==> src/rtl/bcd_pkg.sv <==
// Shared definitions for the BCD conversion arbiter: FSM encoding, default
// operand/result widths and an index-width helper.
package bcd_pkg;

  localparam int unsigned BINARY_LENGTH_DEF  = 32;
  localparam int unsigned DECIMAL_LENGTH_DEF = 10;

  typedef enum logic [1:0] {
    IDLE    = 2'd0,
    START   = 2'd1,
    WAIT    = 2'd2,
    DELIVER = 2'd3
  } state_t;

  // Ceiling log2, clamped to at least 1 bit so 1- and 2-entry indices stay legal.
  function automatic int unsigned clog2w(input int unsigned v);
    int unsigned r;
    r = 1;
    while ((32'd1 << r) < v) r++;
    return r;
  endfunction

endpackage

==> src/rtl/rr_priority_picker.sv <==
// Combinational round-robin picker: one-hot grant of the first set request
// at or after the priority pointer, wrapping modulo N.
module rr_priority_picker #(
  parameter int unsigned N  = 3,
  parameter int unsigned PW = 2
) (
  input  logic [N-1:0]  req_i,
  input  logic [PW-1:0] ptr_i,
  output logic [N-1:0]  grant_o,
  output logic          valid_o
);

  logic [PW-1:0] idx;
  logic          found;

  always_comb begin
    grant_o = '0;
    found   = 1'b0;
    idx     = '0;
    for (int unsigned i = 0; i < N; i++) begin
      idx = PW'((32'(ptr_i) + i) % N);
      if (!found && req_i[idx]) begin
        grant_o[idx] = 1'b1;
        found        = 1'b1;
      end
    end
    valid_o = |req_i;
  end

endmodule

==> src/rtl/bcd_conv_arbiter.sv <==
// Round-robin scheduler sharing one BCD conversion engine between N_REQ
// requesters, with start/done handshake and a hung-engine timeout.
module bcd_conv_arbiter
  import bcd_pkg::*;
#(
  parameter int unsigned N_REQ          = 3,
  parameter int unsigned BINARY_LENGTH  = BINARY_LENGTH_DEF,
  parameter int unsigned DECIMAL_LENGTH = DECIMAL_LENGTH_DEF,
  parameter int unsigned TIMEOUT_CYCLES = 256
) (
  input  logic                          CLK,
  input  logic                          RST,
  input  logic [N_REQ-1:0]              req,
  input  logic [N_REQ*BINARY_LENGTH-1:0] req_data,
  output logic [N_REQ-1:0]              ack,
  output logic [DECIMAL_LENGTH*4-1:0]   bcd_out,
  output logic                          err,
  output logic                          busy,
  output logic                          conv_start,
  output logic [BINARY_LENGTH-1:0]      conv_binary,
  input  logic                          conv_done,
  input  logic [DECIMAL_LENGTH*4-1:0]   conv_bcd
);

  localparam int unsigned PW = clog2w(N_REQ);
  localparam int unsigned CW = clog2w(TIMEOUT_CYCLES);

  state_t                        state_q;
  logic [PW-1:0]                 grant_q;
  logic [PW-1:0]                 ptr_q;
  logic [CW-1:0]                 cnt_q;
  logic [N_REQ-1:0]              ack_q;
  logic                          err_q;
  logic                          busy_q;
  logic                          start_q;
  logic [BINARY_LENGTH-1:0]      bin_q;
  logic [DECIMAL_LENGTH*4-1:0]   bcd_q;

  logic [N_REQ-1:0]              grant_oh;
  logic                          pick_valid;
  logic [PW-1:0]                 grant_idx;
  logic [BINARY_LENGTH-1:0]      pick_data;

  rr_priority_picker #(
    .N  (N_REQ),
    .PW (PW)
  ) u_picker (
    .req_i   (req),
    .ptr_i   (ptr_q),
    .grant_o (grant_oh),
    .valid_o (pick_valid)
  );

  always_comb begin
    grant_idx = '0;
    pick_data = '0;
    for (int unsigned i = 0; i < N_REQ; i++) begin
      if (grant_oh[i]) begin
        grant_idx = PW'(i);
        pick_data = req_data[i*BINARY_LENGTH +: BINARY_LENGTH];
      end
    end
  end

  // Outputs are registered on the transition out of each state, so conv_start
  // is seen in the first WAIT cycle and ack/err coincide with DELIVER.
  always_ff @(posedge CLK) begin
    if (RST) begin
      state_q <= IDLE;
      grant_q <= '0;
      ptr_q   <= '0;
      cnt_q   <= '0;
      ack_q   <= '0;
      err_q   <= 1'b0;
      busy_q  <= 1'b0;
      start_q <= 1'b0;
      bin_q   <= '0;
      bcd_q   <= '0;
    end else begin
      start_q <= 1'b0;
      ack_q   <= '0;
      err_q   <= 1'b0;
      case (state_q)
        IDLE: begin
          if (pick_valid) begin
            grant_q <= grant_idx;
            bin_q   <= pick_data;
            busy_q  <= 1'b1;
            state_q <= START;
          end
        end
        START: begin
          cnt_q   <= '0;
          start_q <= 1'b1;
          state_q <= WAIT;
        end
        WAIT: begin
          if (conv_done) begin
            bcd_q   <= conv_bcd;
            ack_q   <= N_REQ'(1) << grant_q;
            state_q <= DELIVER;
          end else if (cnt_q == CW'(TIMEOUT_CYCLES - 1)) begin
            bcd_q   <= '0;
            ack_q   <= N_REQ'(1) << grant_q;
            err_q   <= 1'b1;
            state_q <= DELIVER;
          end else begin
            cnt_q <= cnt_q + CW'(1);
          end
        end
        DELIVER: begin
          ptr_q   <= (grant_q == PW'(N_REQ - 1)) ? '0 : grant_q + PW'(1);
          busy_q  <= 1'b0;
          state_q <= IDLE;
        end
        default: state_q <= IDLE;
      endcase
    end
  end

  assign ack         = ack_q;
  assign err         = err_q;
  assign busy        = busy_q;
  assign conv_start  = start_q;
  assign conv_binary = bin_q;
  assign bcd_out     = bcd_q;

endmodule
==> config.mk <==
export PLATFORM = ihp-sg13g2
export DESIGN_NAME = bcd_conv_arbiter
export DESIGN_NICKNAME = d
export VERILOG_FILES = /design/src/rtl/bcd_pkg.sv /design/src/rtl/rr_priority_picker.sv /design/src/rtl/bcd_conv_arbiter.sv
export SDC_FILE = /design/constraint.sdc
export NUM_CORES = 1
export LEC_CHECK = 0
export BUFFER_PORTS_ARGS = -buffer_cell sg13g2_buf_2
export CORE_MARGIN = 24
export CORE_UTILIZATION = 35
export CTS_CLUSTER_SIZE = 7
export DETAILED_ROUTE_END_ITERATION = 8
export PLACE_DENSITY = 0.68
export SYNTH_ARGS = -nofsm -noshare
export SYNTH_HDL_FRONTEND = slang
export SYNTH_SLANG_ARGS = --single-unit
==> constraint.sdc <==
create_clock -name CLK -period 1.2 [get_ports CLK]
set_input_delay 0.06 -clock CLK [delete_from_list [all_inputs] [get_ports CLK]]
set_output_delay 0.06 -clock CLK [all_outputs]
set_load 0.1 [all_outputs]
Word level (Yosys, flattened, before mapping):

Index checks and enable logic that the tools add are counted.

* word-level logic and storage cells: 93
* output and inout port bits: 78
* input port bits: 142
* bits in registers: 92

* mux-type cells: 38
* bitwise gates (word level): 3
* equal/unequal tests: 9
* $add $sub $neg: 4
* reductions and logical operators: 19
* order comparisons: 6
* shifts and indexed selects: 1
* divide/modulo/power cells: 3

Operator list (number)
* two-way mux 32 bit: 3
* two-way mux 40 bit: 2
* remainder unit 32 x 2 -> 32 bit (second input constant): 2
* remainder unit 2 x 2 -> 32 bit (second input constant): 1
* two-way mux 8 bit: 2
* case mux 8 bit (2 select lines): 1
* two-way mux 3 bit: 5
* two-way mux 1 bit: 12
* two-way mux 2 bit: 5
* less-than comparator 2 x 3 -> 1 bit (second input constant): 3
* adder 8 x 1 -> 8 bit (second input constant): 1
* == test 8 bit (second input constant): 1
* case mux 2 bit (4 select lines): 1
* AND reduction 2 bit: 4
* binary-select mux 1 bit (select 2 bit): 3
* demux 1 bit (select 2 bit): 3
* == test 2 bit (second input constant): 3
* greater-or-equal comparator 2 x 1 -> 1 bit (second input constant): 3
* != test 2 bit (second input constant): 3
* bitwise OR 3 bit: 2
* nonzero test 2 bit: 3
* OR reduction 3 bit: 2
* logical AND 1 bit: 5
* adder 2 x 1 -> 3 bit (second input constant): 1
* other kinds (11): 12

Longest topological paths before layout:

* depth in word-level cells: 13
* depth in mapped cells: 8
* gate-level depth less buffers: 5

By module:

Synthesis repeated with hierarchy kept, for this count alone.

* cells, all modules: 529
* area total of the unflattened synthesis: 9278.8 um^2

By module, submodules not included
* bcd_conv_arbiter: sequential area each 4507.0 um^2, area an instance 9155.5 um^2, times used 1, cells an instance 515
* rr_priority_picker: sequential area each 0.0 um^2, area an instance 123.4 um^2, times used 1, cells an instance 14

Worst setup path after synthesis:

Ideal clock, no wire load.

* kind: flip-flop to flip-flop
* start point: reg cnt_q[4]
* end point: reg cnt_q[6]
* setup time: 117 ps
* period minus slack after synthesis: 1170 ps
* data required time: 1083 ps
* buffers on the path: 0
* arrival time: 1053 ps
* stages on the path, launching flop included: 6
* path slack: 30 ps
* cell sequence: dfrbpq_1 and4_2 nand3_1 a221oi_1 a21o_1 a21o_1

* longest elaborated chain between the ends: 4
* elaborated cells between the ends (all ways): 7
* those cells by class: add/sub: 1; eq/ne: 2; mux: 3; reduce/logical: 1

Ends and longest elaborated chain
* start, declared: line bcd_conv_arbiter.sv:31 `logic [CW-1:0] cnt_q;`
* start signal, assigned: line bcd_conv_arbiter.sv:108 `cnt_q <= cnt_q + CW'(1);`
* adder 8 x 1 -> 8 bit: line bcd_conv_arbiter.sv:108
* two-way mux 8 bit: line bcd_conv_arbiter.sv:102 `end else if (cnt_q == CW'(TIMEOUT_CYCLES - 1)) begin`
* two-way mux 8 bit: line bcd_conv_arbiter.sv:98 `if (conv_done) begin`
* case mux 8 bit (2 select lines): line bcd_conv_arbiter.sv:83 `case (state_q)`

Several ways; a longest one is shown, not always the timed one. The select of a mux whose other input is x is not followed.
A chain may end at the register's enable or synchronous reset.

Final worst setup path:

* start point: reg ptr_q[1]
* end point: reg bin_q[4], in the netlist conv_binary[4]

* longest elaborated chain between the ends: 13
* elaborated cells between the ends (all ways): 40
* those cells by class: add/sub: 2; div: 3; order compare: 6; mux: 20; bitwise: 2; reduce/logical: 7

Ends and longest elaborated chain
* start, declared: line bcd_conv_arbiter.sv:30 `logic [PW-1:0] ptr_q;`
* start signal, assigned: line bcd_conv_arbiter.sv:112 `ptr_q <= (grant_q == PW'(N_REQ - 1)) ? '0 : grant_q + PW'(1);`
* adder 2 x 1 -> 3 bit or remainder unit 2 x 2 -> 32 bit (tied branches): line rr_priority_picker.sv:21 `idx = PW'((32'(ptr_i) + i) % N);`
* remainder unit 32 x 2 -> 32 bit, or another cell as far along: line rr_priority_picker.sv:21
* less-than comparator 2 x 3 -> 1 bit (implied by the code), or another cell as far along: line rr_priority_picker.sv:23 `grant_o[idx] = 1'b1;`
* logical AND 1 bit (implied by the code), or another cell as far along: line rr_priority_picker.sv:23
* two-way mux 1 bit (implied by the code), or another cell as far along: line rr_priority_picker.sv:23
* demux 1 bit (select 2 bit), or another cell as far along: line rr_priority_picker.sv:23
* bitwise OR 3 bit (no line) or two-way mux 1 bit (tied branches)
* two-way mux 3 bit or logical NOT 1 bit (tied branches): line rr_priority_picker.sv:22 `if (!found && req_i[idx]) begin`
* bitwise OR 3 bit (no line) or logical AND 1 bit (tied branches)
* two-way mux 3 bit (*): line rr_priority_picker.sv:22
* two-way mux 32 bit (2 in a row): line bcd_conv_arbiter.sv:58 `if (grant_oh[i]) begin`
* two-way mux 32 bit (*): line bcd_conv_arbiter.sv:58
* end signal, assigned: line bcd_conv_arbiter.sv:87 `bin_q <= pick_data;`
* end, declared: line bcd_conv_arbiter.sv:36 `logic [BINARY_LENGTH-1:0] bin_q;`

Every way passes the cells marked *; elsewhere a longest branch is shown, timed or not. The select of a mux whose other input is x is not followed.

==> results.yml <==
setup_path:
  worstSetupEndpointType: "register"
  cp_max_fo: 7
  critical_path_required_ns: 1.34
  crit_top_cell: "a221oi_1"
  crit_path_cell_trace: "a21o_1, a221oi_1, buf_4, buf_16, buf_8, a22oi_1, a221oi_1"
  cp.arrival_ns: 1.33
  slowest_stage: "dfrbpq_2"
  critPathKind: "register to register"
  slowest_delay_ns: 0.19
  startpoint_type: "register"
logic_synthesis:
  yosysWarningCount: 1
  synth_ff_type: "dfrbpq_1"
  synth_compound_area_share_pct: 24.0
  muxShareOfSynthArea_pct: 0.465
  syn_area_sq_um: 7800
  yosys-top-cells-area: "dfrbpq_1, a21o_1, a221oi_1, and2_1, a21oi_1"
  synth-simple-area-share_pct: 11.4
  synth.top_cell.area_share_pct: 57.8
  ys_ff_latch: 92
  syn_area_per_cell_sq_um: 18.1
  synth_xor_area_share_pct: 0
  yosysSeqAreaShare_pct: 57.8
  yosysTopAreaCell: "dfrbpq_1"
  synth_comb_area_leader: "compound AO/OA/AOI/OAI gates"
  yosysUniqueCellTypes: 25
  synth_cells: 432
timing:
  drv_fanout: 1
  fin_tns_setup_ns: 0
  hold_slack_ns: 0.00508
  finClkSkew_ns: 0.0146
  maxSlewViolCount: 0
  fmax_ghz: 0.838
  final-hold-violation-count: 0
  setup_viol: 0
  relSlewSlack_pct: 90.5
  fin_crit_ns: 1.19
  finalCritPeriodShare_pct: 99.4
  rsz0062_at_grt: "true"
  worst_pin_slew_ns: 0.238
die:
  die_area_sq_um: 38900
  die_y_um: 197
  core.rowCount: 38
  ios: 220
  taps: 0
  fp.dieW_um: 197
  initial_utilization_pct: 36.4
  coreArea_sq_um: 21400
clock_tree:
  cts_tree: "done"
  clk_pin_slew_ns: 0.03
  ctsHtreeMaxLevel: 4
  clk_path_buf_depth: 2
  numCtsBuffers: 17
  cts_root_buf: "buf_8"
  cts.sinks: 92
  clock_latency_ns: 0.30
drt:
  post-route-drc-count: 0
  metal3WireLength_um: 8660
  drt-metal2-wl_um: 15600
  wl_um: 25900
  ant_nets: 0
  avgRoutedWirePerCell_um: 28.6
  firstDrtPassIters: 5
  first_iter_violations: 434
  viasPerCell: 5.55
  vias: 5042
  metal4_length_um: 1690
final_layout:
  fillCellCount: 1036
  area_delta_synth_final_pct: 73.0
  drive_gt1_share_pct: 31.2
  final_area_sq_um: 13500
  diodes: 0
  final_nets: 1048
grt:
  gr-total-overflow: 0
  grt_pass1_vias: 4912
  antenna_found_initial: 0
  grt_max_degree: 17
  grt_pass1_wl_um: 37200
  grtUsageTotal_pct: 8.61
placement:
  io_buffers: 219
  globalplace.congestion: 0.579
  place_area_sq_um: 10800
  dp_hpwl_um: 18900
pwr:
  finalPower_uw: 10200
  leakagePower_uw: 0.624
  p_per_area_nw_per_um2: 757
  peakVddDrop_v: 0.0113
min_path:
  min_path_type: "primary input to register"
outcome:
  status: "complete, but fails checks"
  violations: "fanout limit"
flow_run:
  cap_violations: 0
[repair_timing]
action / CTS / global route
setup buffers: 4 / 10
hold endpoints to repair: 68 / 1
hold buffers: 99 / 1
endpoints found under the setup margin: 21 / 75
pin swaps: 7 / 15
resized for setup: 11 / 23
[synthesized netlist by cell type, types with 3 or more instances]
master,count
a21o_1,45
a21oi_1,40
a221oi_1,34
a22oi_1,32
and2_1,44
buf_1,28
buf_2,7
dfrbpq_1,92
inv_1,41
nand2_1,13
nand2b_1,3
nand3_1,3
nor2_1,13
nor2b_1,3
nor3_1,6
nor4_1,4
o21ai_1,11
[flip-flops by register name, summed over array words and instances (netlist names), 2 cells and up]
signal	count
state_q	2
cnt_q	8
ack	3
ptr_q	2
grant_q	2
conv_binary	32
bcd_out	40
[cells by family (layout without fill, tap and decap cells)]
logic type,count (synthesis),in the layout
other,1,92
buffers and inverters,76,461
muxes,2,2
DFF,92,92
AOI/OAI and AO/OA,162,162
and+or+nand+nor,99,99
[cell usage in the layout, fill, tap and decap left out, drive strengths merged]
cell type	Yosys	final
nand3b	2	2
nand2	13	13
a221oi	34	34
nor2	14	14
mux2	2	2
a22oi	32	32
a21oi	40	40
or2	2	2
dfrbpq	92	92
tiehi	1	92
inv	41	45
nand4	2	2
and3	2	2
buf	35	316
and4	1	1
and2	44	44
nor2b	3	3
nor4	4	4
dlygate4sd3	0	100
o21ai	11	11
nand3	3	3
nand2b	3	3
a21o	45	45
nor3	6	6
[per-layer routing]
layer	share of wire, %	vias to the layer above	global-route usage (%)
Metal5	0.027	-	0
Metal4	6.5	3	0.864
Metal3	33	228	10.5
Metal2	60	2332	24.8
Metal1	-	2479	-
[power breakdown]
group	internal (uW)	switching (uW)
Clock	2000	944
Sequential	4590	113
Combinational	843	1710
[critical path: cells and delay by family, from the launching register on]
family                 cells  cell delay (ns)
AOI/OAI and AO/OA          4             0.52
DFF                        1             0.19
buffers and inverters      3             0.35
[final timing paths]
kind	endpoint	startpoint	slack, ns	cells after the start
setup / recovery	conv_binary[4]$_SDFFE_PP0P_	ptr_q[1]$_SDFFE_PP0P_	0.007	7
hold / removal	conv_binary[3]$_SDFFE_PP0P_	req_data[35]	0.005	3
setup reg to reg	conv_binary[4]$_SDFFE_PP0P_	ptr_q[1]$_SDFFE_PP0P_	0.007	7
hold reg to reg	busy$_SDFFE_PP0P_	busy$_SDFFE_PP0P_	0.30	2
[stage by stage]
stage / setup slack (ns) / utilization (%) / instances
2_1_floorplan: 0.0304 / - / 523
3_3_place_gp: 0.0486 / 50.4 / 772
3_5_place_dp: -0.161 / 50.4 / 773
4_1_cts: -0.0140 / 61.9 / 897
5_1_grt: -0.0800 / 62.9 / 908
6_report: 0.00711 / 62.9 / 908
[cell type report]
cell class	instances	area, sq um	share of cell area [%]
Timing Repair Buffer	399	4500	33.3
Tie cell	92	668	4.95
Inverter	41	223	1.65
Clock buffer	17	749	5.55
Sequential cell	92	4520	33.5
Multi-Input combinational cell	263	2820	20.9
Clock inverter	4	21.8	0.161
No activity file was read; power rests on OpenSTA's default activity.
